`config.mk`:
```
export PLATFORM = asap7
export DESIGN_NAME = alu_operand_sequencer
export DESIGN_NICKNAME = d
export VERILOG_FILES = /design/src/rtl/alu_operand_sequencer.sv
export SDC_FILE = /design/constraint.sdc
export NUM_CORES = 1
export LEC_CHECK = 0
export BUFFER_PORTS_ARGS = -buffer_cell BUFx4_ASAP7_75t_R
export CORE_MARGIN = 0.5
export CORE_UTILIZATION = 44
export CORNER = BC
export CTS_CLUSTER_SIZE = 28
export DETAILED_ROUTE_END_ITERATION = 6
export GPL_ROUTABILITY_DRIVEN = 0
export GPL_TIMING_DRIVEN = 1
export PLACE_DENSITY = 0.7
export SYNTH_ARGS = -nofsm -noshare
export SYNTH_HDL_FRONTEND = slang
export SYNTH_SLANG_ARGS = --single-unit
```
`constraint.sdc`:
```
# times in ps, capacitances in fF
create_clock -name clk -period 200 [get_ports clk]
set_input_delay 40 -clock clk [delete_from_list [all_inputs] [get_ports clk]]
set_output_delay 40 -clock clk [all_outputs]
set_load 2 [all_outputs]
```
`src/rtl/alu_operand_sequencer.sv`:
```
// Byte-stream front end for the 8-bit ALU: gathers {cmd, A, B}, strobes the ALU, returns two result bytes.
// Optional inter-byte timeout is enabled by defining ALU_SEQ_TIMEOUT_EN.
module alu_operand_sequencer #(
  parameter int TIMEOUT_CYCLES = 255
) (
  input  logic        clk,
  input  logic        rst_n,
  input  logic [7:0]  in_data,
  input  logic        in_valid,
  output logic        in_ready,
  output logic [7:0]  alu_a,
  output logic [7:0]  alu_b,
  output logic [2:0]  alu_op,
  output logic [1:0]  alu_flag_sel,
  output logic        alu_go,
  input  logic [13:0] alu_result,
  input  logic        alu_flag,
  output logic [7:0]  out_data,
  output logic        out_valid,
  input  logic        out_ready,
  output logic        busy
);

  typedef enum logic [2:0] {
    S_IDLE, S_GET_A, S_GET_B, S_EXEC, S_SEND_LO, S_SEND_HI
  } state_t;

  state_t      state_q, state_d;
  logic [7:0]  alu_a_q, alu_a_d;
  logic [7:0]  alu_b_q, alu_b_d;
  logic [2:0]  alu_op_q, alu_op_d;
  logic [1:0]  alu_fs_q, alu_fs_d;
  logic [13:0] res_q, res_d;
  logic        flag_q, flag_d;
  logic        in_xfer, out_xfer, timeout;

  // High byte packs the flag, an overflow hint and the upper result bits.
  function automatic logic [7:0] hi_byte(input logic flag, input logic [13:0] r);
    return {flag, |r[13:8], r[13:8]};
  endfunction

`ifdef ALU_SEQ_TIMEOUT_EN
  localparam int CNT_W = (TIMEOUT_CYCLES < 2) ? 1 : $clog2(TIMEOUT_CYCLES + 1);

  logic [CNT_W-1:0] cnt_q, cnt_d;
  logic [7:0]       bak_a_q, bak_a_d;
  logic [2:0]       bak_op_q, bak_op_d;
  logic [1:0]       bak_fs_q, bak_fs_d;
  logic             waiting;

  // Backups hold the pre-frame operands so an aborted frame leaves the ALU lines untouched.
  always_comb begin
    waiting  = (state_q == S_GET_A) || (state_q == S_GET_B);
    cnt_d    = (waiting && !in_xfer) ? cnt_q + 1'b1 : '0;
    timeout  = waiting && !in_xfer && (cnt_q == CNT_W'(TIMEOUT_CYCLES - 1));
    bak_a_d  = bak_a_q;
    bak_op_d = bak_op_q;
    bak_fs_d = bak_fs_q;
    if (state_q == S_IDLE && in_xfer) begin
      bak_a_d  = alu_a_q;
      bak_op_d = alu_op_q;
      bak_fs_d = alu_fs_q;
    end
  end

  always_ff @(posedge clk or negedge rst_n) begin
    if (!rst_n) begin
      cnt_q    <= '0;
      bak_a_q  <= 8'h00;
      bak_op_q <= 3'd0;
      bak_fs_q <= 2'd0;
    end else begin
      cnt_q    <= cnt_d;
      bak_a_q  <= bak_a_d;
      bak_op_q <= bak_op_d;
      bak_fs_q <= bak_fs_d;
    end
  end
`else
  assign timeout = 1'b0;
`endif

  always_comb begin
    in_ready  = (state_q == S_IDLE) || (state_q == S_GET_A) || (state_q == S_GET_B);
    out_valid = (state_q == S_SEND_LO) || (state_q == S_SEND_HI);
    in_xfer   = in_valid && in_ready;
    out_xfer  = out_valid && out_ready;
  end

  always_comb begin
    state_d  = state_q;
    alu_a_d  = alu_a_q;
    alu_b_d  = alu_b_q;
    alu_op_d = alu_op_q;
    alu_fs_d = alu_fs_q;
    res_d    = res_q;
    flag_d   = flag_q;
    case (state_q)
      S_IDLE: begin
        if (in_xfer) begin
          alu_op_d = in_data[2:0];
          alu_fs_d = in_data[4:3];
          state_d  = S_GET_A;
        end
      end
      S_GET_A: begin
        if (in_xfer) begin
          alu_a_d = in_data;
          state_d = S_GET_B;
        end else if (timeout) begin
          state_d = S_IDLE;
`ifdef ALU_SEQ_TIMEOUT_EN
          alu_a_d  = bak_a_q;
          alu_op_d = bak_op_q;
          alu_fs_d = bak_fs_q;
`endif
        end
      end
      S_GET_B: begin
        if (in_xfer) begin
          alu_b_d = in_data;
          state_d = S_EXEC;
        end else if (timeout) begin
          state_d = S_IDLE;
`ifdef ALU_SEQ_TIMEOUT_EN
          alu_a_d  = bak_a_q;
          alu_op_d = bak_op_q;
          alu_fs_d = bak_fs_q;
`endif
        end
      end
      S_EXEC: begin
        res_d   = alu_result;
        flag_d  = alu_flag;
        state_d = S_SEND_LO;
      end
      S_SEND_LO: if (out_xfer) state_d = S_SEND_HI;
      S_SEND_HI: if (out_xfer) state_d = S_IDLE;
      default:   state_d = S_IDLE;
    endcase
  end

  always_ff @(posedge clk or negedge rst_n) begin
    if (!rst_n) begin
      state_q  <= S_IDLE;
      alu_a_q  <= 8'h00;
      alu_b_q  <= 8'h00;
      alu_op_q <= 3'd0;
      alu_fs_q <= 2'd0;
      res_q    <= 14'd0;
      flag_q   <= 1'b0;
    end else begin
      state_q  <= state_d;
      alu_a_q  <= alu_a_d;
      alu_b_q  <= alu_b_d;
      alu_op_q <= alu_op_d;
      alu_fs_q <= alu_fs_d;
      res_q    <= res_d;
      flag_q   <= flag_d;
    end
  end

  // Output byte is a pure function of the registered state and result, so it stays put under stall.
  always_comb begin
    case (state_q)
      S_SEND_LO: out_data = res_q[7:0];
      S_SEND_HI: out_data = hi_byte(flag_q, res_q);
      default:   out_data = 8'h00;
    endcase
  end

  assign alu_a        = alu_a_q;
  assign alu_b        = alu_b_q;
  assign alu_op       = alu_op_q;
  assign alu_flag_sel = alu_fs_q;
  assign alu_go       = (state_q == S_EXEC);
  assign busy         = (state_q != S_IDLE);

endmodule
```
==> results of run 1 <==
-- registers in the layout (all words and copies together), names as in the netlist --
| signal | flops |
|---|---|
| alu_op | 3 |
| alu_flag_sel | 2 |
| res_q | 14 |
| flag_q | 1 |
| alu_a | 8 |
| state_q | 3 |
| alu_b | 8 |
-- layout by cell type, fill, tap and decap left out --
cell type,instances
BUFx2,7
BUFx3,22
AO22x1,1
BUFx4,49
OR4x1,2
OR5x1,1
NAND2x1,10
INVx3,2
OA211x2,8
NOR2x2,2
OA21x2,1
BUFx8,2
DFFASRHQNx1,39
XNOR2x2,1
BUFx6f,15
NAND2x2,2
AO21x1,33
NOR2x1,6
TIEHIx1,39
INVx2,2
AND2x2,2
AOI21x1,5
INVx1,32
AND4x1,17
AND2x4,3
AND3x1,11
AO21x2,5
-- final cells by class --
type / instances / area [um2]
Clock buffer: 8 / 0.787
Fill cell: 340 / 21.4
Inverter: 36 / 1.66
Multi-Input combinational cell: 110 / 10.9
Sequential cell: 39 / 14.8
Tap cell: 58 / 1.69
Tie cell: 39 / 1.71
Timing Repair Buffer: 87 / 9.19
-- worst paths after layout --
| path | end | slack (ps) |
|---|---|---|
| worst min register to register | alu_b[0] | 48 |
| worst max register to register | res_q[10] | 13 |
| max in group asynchronous | state_q[2] | 169 |
| worst max-delay path | out_data[1] | -10 |
| worst min-delay path | alu_op[2] | 10 |
| min in group clk | res_q[12] | 17 |
-- timing repair --
action | 4_1_cts | 5_1_grt
pin swaps | 9 | 4
cloned | 2 | 1
setup buffers | 15 | 5
endpoints found under the setup margin | 10 | 11
gates resized for setup | 29 | 9
hold buffers | 0 | 0
-- where the power goes --
part / internal [mW] / total, mW / switching [mW]
Sequential: 0.471 / 0.537 / 0.0661
Clock: 0.0848 / 0.176 / 0.0908
Combinational: 0.525 / 0.961 / 0.436
Total: 1.08 / 1.67 / 0.593
-- routing by layer --
| layer | vias to the layer above | share of wire | global-route usage |
|---|---|---|---|
| M7 | - | 0 | 0 |
| M1 | 859 | - | - |
| M6 | 0 | 0 | 0 |
| M5 | 0 | 0.035 | 0.0296 |
| M3 | 155 | 0.49 | 0.184 |
| M4 | 31 | 0.11 | 0.0310 |
| M2 | 1136 | 0.36 | 0.214 |
-- critical path, delay by kind of cell (launching register included) --
| kind | cells | cell delay [ps] |
|---|---|---|
| compound gates | 1 | 27 |
| buf+inv | 3 | 44 |
| simple gates | 1 | 6 |
| flops | 1 | 53 |
-- metrics by stage --
stage	area (um2)	std cells	TNS, ps
global route	40.7	377	-124
CTS	40.1	372	-62.8
finish	40.7	377	-63.3
global placement	37.0	347	0
detailed placement	37.0	347	0
floorplan	29.7	235	0
-- logic make-up after synthesis --
logic type	count (synthesis)	share of synthesized area
simple gates	55	0.184
buf+inv	48	0.0987
flops	39	0.526
compound gates	53	0.183
xor+xnor	1	0.00571
other cells	1	0.00156
==> results.cfg, run 1 <==
[outcome]
status = complete, but fails checks
violations = setup timing

[finish]
antenna_cells = 0
drive_gt1_frac = 0.386
syn_to_final_growth_pct = 45.1
layout.nets = 345
fin_util = 0.655

[floorplan]
die_y_um = 8.99
die-area_um2 = 80.8
dieWidth_um = 8.99
core_um2 = 62.2
initial_core_util = 0.452
io_pins = 60
num_rows = 29

[timing]
tightest_slew_ps = 76.9
rsz0062_at_grt = yes
finalHoldViolCount = 0
fin_hold_ws_ps = 10.4
fmax_mhz = 4770
maxSlewViolCount = 0
period_minus_slack_ps = 210
layout_worst_path_cycle_share = 1.05
worst_slack_ps = -9.54
slew_headroom = 0.760
finalSetupViolations = 9
fin_skew_ps = 2.82

[routing]
routed-wl-m3_um = 285
wl_m2_um = 209
routed_via_density = 5.79
drt.antenna.violating_nets = 0
totalWireLength_um = 579
wl_m4_um = 63
drtIter0Drc = 46
avgRoutedWirePerCell_um = 1.54
via_count = 2181
first_pass_iters = 2
drc_errors = 0

[worst_setup_path]
critPathKind = flip-flop to primary output
crit_top_cell = BUFx6f
arrival_ps = 170
cp-start-kind = flip-flop
cp.required_ps = 160
worstPathMaxFanout = 7
endpoint_kind = primary output
slowest_delay_ps = 53
r2r_start = state_q[1]
critPathSlowestCell = DFFASRHQNx1
worstPathCellList = INVx2, BUFx6f, NAND2x1, OA211x2, BUFx6f
cp-startpoint = state_q[0]
r2r_cells = 7

[global_route]
grt_pass1_wl_um = 919
grt_max_degree = 40
grt_pass1_vias = 2025
overflow = 0
track_usage = 0.0936

[placement]
dp_hpwl_um = 392
io_buffers = 59
dp_slack_ps = 22.4

[synth]
ys_warn_count = 1
yosysTopAreaCellShare = 0.526
yosysUniqueCellTypes = 23
synth_area_leaders = DFFASRHQNx1, AO21x1, AND4x1
synthFlopType = DFFASRHQNx1
avgSynthCellArea_um2 = 0.143
synth_seq_cells = 39
seq_area_frac_synth = 0.526
yosysMostFrequentCell = DFFASRHQNx1
ys_async_sr_fraction = 1.00
synth_common_cells = DFFASRHQNx1, INVx1, AO21x1
postSynthCellCount = 197
yosysTopAreaCell = DFFASRHQNx1
synth_area_um2 = 28.1

[pwr]
p_total_mw = 1.67
leakage_nw = 21.5
p_per_area_nw_per_um2 = 41100
vdd_drop_max_uv = 7710

[clock_tree]
cts_tree = built
insertion_delay_ps = 38
h-tree-depth = 2
clk_path_buf_depth = 2
clock-sinks = 39
cts_buffers = 5
root_buffer = BUFx2
clkTransAtPathRegs_ps = 25

[worst_hold_path]
hold_path_class = input port to asynchronous set/reset pin

[run]
cap_violations = 0
(Power assumes the default switching activity.)
==> run 2, diff against run 1 <==
--- a/config.mk
+++ b/config.mk
@@ -5,6 +5,7 @@
 export SDC_FILE = /design/constraint.sdc
 export NUM_CORES = 1
 export LEC_CHECK = 0
+export ABC_AREA = 1
 export BUFFER_PORTS_ARGS = -buffer_cell BUFx4_ASAP7_75t_R
 export CORE_MARGIN = 0.5
 export CORE_UTILIZATION = 44
@@ -13,7 +14,8 @@
 export DETAILED_ROUTE_END_ITERATION = 6
 export GPL_ROUTABILITY_DRIVEN = 0
 export GPL_TIMING_DRIVEN = 1
-export PLACE_DENSITY = 0.7
+export MAX_ROUTING_LAYER = M5
+export PLACE_DENSITY = 0.69
 export SYNTH_ARGS = -nofsm -noshare
 export SYNTH_HDL_FRONTEND = slang
 export SYNTH_SLANG_ARGS = --single-unit
==> results.cfg, run 2 <==
[synth]
synth_seq_cells = 39
synth_xor_xnor_area_share = 0
yosysMostFrequentCell = DFFASRHQNx1
yosysUniqueCellTypes = 21
postSynthCellCount = 190
synth_comb_area_leader = compound AO/OA/AOI/OAI gates
yosysTopAreaCellShare = 0.512
synthFlopType = DFFASRHQNx1
synth_area_um2 = 28.9
synth_compound_area_frac = 0.202
ys_async_sr_fraction = 1.00
synth_area_leaders = DFFASRHQNx1, OAI21x1, NAND2x1
seq_area_frac_synth = 0.512
synth_common_cells = DFFASRHQNx1, INVx1, NAND2x1
yosys.area_share.simple = 0.192
yosysTopAreaCell = DFFASRHQNx1
synth_fa_ha_area_frac = 0
ys_warn_count = 1
avgSynthCellArea_um2 = 0.152

[routing]
drtIter0Drc = 37
drc_errors = 0
routed_via_density = 5.53
totalWireLength_um = 480
avgRoutedWirePerCell_um = 1.33
drt.antenna.violating_nets = 0
via_count = 1989
first_pass_iters = 2

[clock_tree]
insertion_delay_ps = 39
clkTransAtPathRegs_ps = 26
root_buffer = BUFx2
clock-sinks = 39
cts_buffers = 5
cts_tree = built
clk_path_buf_depth = 2
h-tree-depth = 2

[worst_setup_path]
r2r_slack_ps = 15
critPathKind = flip-flop to primary output
cp.required_ps = 160
reg2reg_to = res_q[5]
r2r_cells = 7
endpoint_kind = primary output
worstPathMaxFanout = 5
arrival_ps = 178
cp-start-kind = flip-flop
r2r_start = state_q[1]

[floorplan]
initial_core_util = 0.458
die_y_um = 9.10
core_um2 = 63.0
num_rows = 29
die-area_um2 = 82.8
io_pins = 60
dieWidth_um = 9.10

[worst_hold_path]
hold_path_class = input port to asynchronous set/reset pin

[finish]
regMostFlops = res_q
final_common_cell = BUFx4
antenna_cells = 0
largest_reg_flops = 14
drive_gt1_frac = 0.328
layout.nets = 328
layout_common_cells = BUFx4, DFFASRHQNx1, TIEHIx1
syn_to_final_growth_pct = 36.9
nFillCells = 360
fin_util = 0.628
finalNonFillerCells = 360

[timing]
finalHoldViolCount = 0
tightest_slew_ps = 81.4
rsz0062_at_grt = yes
worst_slack_ps = -18.3
fin_skew_ps = 3.54
layout_worst_path_cycle_share = 1.09
period_minus_slack_ps = 218
finalSetupViolations = 11
maxSlewViolCount = 0
setup_tns_ps = -149
fmax_mhz = 4580
slew_headroom = 0.746

[placement]
io_buffers = 59
dp_slack_ps = 16.9
dp_cells = 343
dp_hpwl_um = 364

[pwr]
vdd_drop_max_uv = 8290
p_per_area_nw_per_um2 = 41800
p_total_mw = 1.65
leakage_nw = 19.2

[global_route]
grt_pass1_wl_um = 807
grt_pass1_vias = 1878
overflow = 0
track_usage = 0.103
grt_max_degree = 40

[outcome]
violations = setup timing
status = complete, but fails checks

[run]
cap_violations = 0
run 2: worst max path at each step:
stage	start	to	slack [ps]	depth (start not counted)
finish	state_q[1]	alu_go	-18	5
global route	state_q[1]	out_data[6]	-23	6
CTS	state_q[1]	out_data[6]	-20	6
detailed placement	state_q[1]	out_data[6]	17	6
global placement	state_q[1]	out_data[6]	18	6
floorplan	state_q[1]	out_data[0]	25	4
run 2: logic make-up (layout without fill, tap and decap cells):
kind of cell | count (synthesis) | after routing
other | 1 | 39
AOI/OAI and AO/OA | 53 | 53
DFF | 39 | 39
buffers and inverters | 39 | 113
and+or+nand+nor | 58 | 58
run 2: per-stage QoR:
step	cell area, um2	hold slack (ps)
floorplan	30.5	23.1
global placement	37.7	39.1
detailed placement	37.7	39.6
CTS	39.2	8.24
global route	39.5	6.08
finish	39.5	5.26
run 2: final cells by class:
cell class | instances | area (um2) | share of cell area
Tap cell | 58 | 1.69 | 0.0428
Tie cell | 39 | 1.71 | 0.0431
Timing Repair Buffer | 73 | 7.51 | 0.190
Clock inverter | 1 | 0.0729 | 0.00184
Multi-Input combinational cell | 111 | 11.5 | 0.290
Inverter | 32 | 1.55 | 0.0391
Clock buffer | 7 | 0.773 | 0.0195
Sequential cell | 39 | 14.8 | 0.374
run 2: layer usage:
metal	wire, um	track usage
M7	0	-
M6	0	-
M5	34	0.0402
M4	37	0.0216
M3	228	0.151
M2	181	0.179
run 2: where the power goes:
group | internal [mW] | switching, mW
clock | 0.0928 | 0.0960
combinational | 0.430 | 0.421
sequential | 0.497 | 0.119
run 2: repair_timing:
action,in CTS,in global routing
endpoints found under the hold margin,0,0
setup endpoints to repair,11,12
gates resized for setup,11,2
setup buffers,5,4
hold buffers,0,0
pin swaps,12,11
run 2: worst max-delay path, cell delays in order (launching register included):
cell and delay [ps]:
DFFASRHQNx1 50, BUFx6f 18, INVx6 6, BUFx3 17, AND3x2 26, BUFx4 20
==> run 3, diff against run 2 <==
--- a/config.mk
+++ b/config.mk
@@ -5,7 +5,6 @@
 export SDC_FILE = /design/constraint.sdc
 export NUM_CORES = 1
 export LEC_CHECK = 0
-export ABC_AREA = 1
 export BUFFER_PORTS_ARGS = -buffer_cell BUFx4_ASAP7_75t_R
 export CORE_MARGIN = 0.5
 export CORE_UTILIZATION = 44
@@ -15,7 +14,8 @@
 export GPL_ROUTABILITY_DRIVEN = 0
 export GPL_TIMING_DRIVEN = 1
 export MAX_ROUTING_LAYER = M5
-export PLACE_DENSITY = 0.69
+export PLACE_DENSITY = 0.7
+export SLEW_MARGIN = 20
 export SYNTH_ARGS = -nofsm -noshare
 export SYNTH_HDL_FRONTEND = slang
 export SYNTH_SLANG_ARGS = --single-unit
==> results.cfg, run 3 (synthesis results as in run 1) <==
[routing]
drc_errors = 0
drtIter0Drc = 44
avgRoutedWirePerCell_um = 1.55
totalWireLength_um = 589
drt.antenna.violating_nets = 0
wl_m2_um = 213
first_pass_iters = 4
via_count = 2259
routed_via_density = 5.94
routed-wl-m3_um = 295
wl_m4_um = 61

[timing]
period_minus_slack_ps = 213
finalSetupViolations = 9
finalHoldViolCount = 0
fmax_mhz = 4700
maxSlewViolCount = 0
slew_headroom = 0.769
fin_skew_ps = 2.83
layout_worst_path_cycle_share = 1.06
rsz0062_at_grt = yes
tightest_slew_ps = 73.9
worst_slack_ps = -12.7
setup_tns_ps = -81.9

[global_route]
grt_max_degree = 40
grt_pass1_vias = 2085
grt_pass1_wl_um = 947
track_usage = 0.124
overflow = 0

[clock_tree]
insertion_delay_ps = 38
h-tree-depth = 2
cts_tree = built
clk_path_buf_depth = 2
cts_buffers = 5
clkTransAtPathRegs_ps = 26
root_buffer = BUFx2
clock-sinks = 39

[worst_setup_path]
cp.required_ps = 160
crit_top_cell = BUFx6f
worstPathMaxFanout = 7
reg2reg_to = res_q[4]
cp-startpoint = state_q[0]
endpoint_kind = primary output
critPathKind = flip-flop to primary output
slowest_delay_ps = 54
r2r_slack_ps = 14
cp-start-kind = flip-flop
arrival_ps = 173
worstPathCellList = INVx2, BUFx6f, NAND2x1, OA211x2, BUFx6f
r2r_start = state_q[1]
critPathSlowestCell = DFFASRHQNx1
critPathBufInv = 3
critical-path-top-delay-family = flip-flops
r2r_cells = 7

[pwr]
vdd_drop_max_uv = 8470
leakage_nw = 22.0
p_per_area_nw_per_um2 = 41200

[finish]
largest_reg_flops = 14
syn_to_final_growth_pct = 46.4
ff_latch_area_um2 = 14.8
fin_util = 0.662
antenna_cells = 0
nFillCells = 344
multi_input_area_um2 = 10.9
design_area_um2 = 41.1
drive_gt1_frac = 0.391
regMostFlops = res_q
finalNonFillerCells = 380
layout.nets = 348
layout_common_cells = BUFx4, DFFASRHQNx1, TIEHIx1
final_common_cell = BUFx4

[placement]
dp_hpwl_um = 394
dp_cells = 347
io_buffers = 59
dpl_cell_area_um2 = 37.0

[floorplan]
core_um2 = 62.2
num_rows = 29
die-area_um2 = 80.8
dieWidth_um = 8.99
die_y_um = 8.99
io_pins = 60
initial_core_util = 0.452

[outcome]
status = complete, but fails checks
violations = setup timing

[worst_hold_path]
hold_path_class = input port to asynchronous set/reset pin

[run]
cap_violations = 0
==> run 3: cell count changes in the layout (fill, tap and decap cells not counted), sizes merged, moves of 17 or more <==
cell | previous run | this run
AO21 | 20 | 38
OAI21 | 22 | 0
BUF | 80 | 98
NOR2 | 25 | 8
AND4 | 0 | 17
NAND2 | 29 | 12
==> run 3: metrics by stage <==
| stage | worst slack (ps) | hold WS, ps | power (mW) |
|---|---|---|---|
| 2_1_floorplan | 24.5 | 23.1 | 1.10 |
| 3_3_place_gp | 21.9 | 47.5 | 1.34 |
| 3_5_place_dp | 22.2 | 47.6 | 1.34 |
| 4_1_cts | -8.77 | 11.6 | 1.66 |
| 5_1_grt | -17.0 | 8.64 | 1.74 |
| 6_report | -12.7 | 9.25 | 1.69 |
==> run 3: where the power goes <==
part / total, mW / switching (mW) / internal, mW
logic: 0.976 / 0.440 / 0.536
registers: 0.538 / 0.0671 / 0.471
clock network: 0.179 / 0.0936 / 0.0850
==> run 3: worst max-delay path by stage <==
| stage | slack, ps | cells after the start | end |
|---|---|---|---|
| 2_1_floorplan | 24 | 4 | out_data[4] |
| 3_3_place_gp | 22 | 4 | out_data[6] |
| 3_5_place_dp | 22 | 4 | out_data[6] |
| 4_1_cts | -9 | 5 | out_data[1] |
| 5_1_grt | -17 | 5 | out_data[1] |
| 6_report | -13 | 5 | out_data[5] |
==> run 3: cell type report <==
type,instances,area share
Tap cell,58,0.0411
Tie cell,39,0.0415
Inverter,36,0.0404
Timing Repair Buffer,90,0.233
Clock buffer,8,0.0191
Multi-Input combinational cell,110,0.266
Sequential cell,39,0.360
==> run 3: timing repair <==
item | CTS | global route
cloned | 2 | 1
hold buffers | 0 | 0
setup buffers | 18 | 4
resized for setup | 31 | 5
pin swaps | 13 | 5
hold endpoints to repair | 0 | 0
setup endpoints to repair | 10 | 11
==> run 3: metal layers <==
layer	vias up	share of wire	track usage
M1	865	-	-
M2	1201	0.36	0.206
M3	163	0.50	0.202
M4	30	0.10	0.0300
M5	0	0.031	0.0241
M6	0	0	-
M7	-	0	-
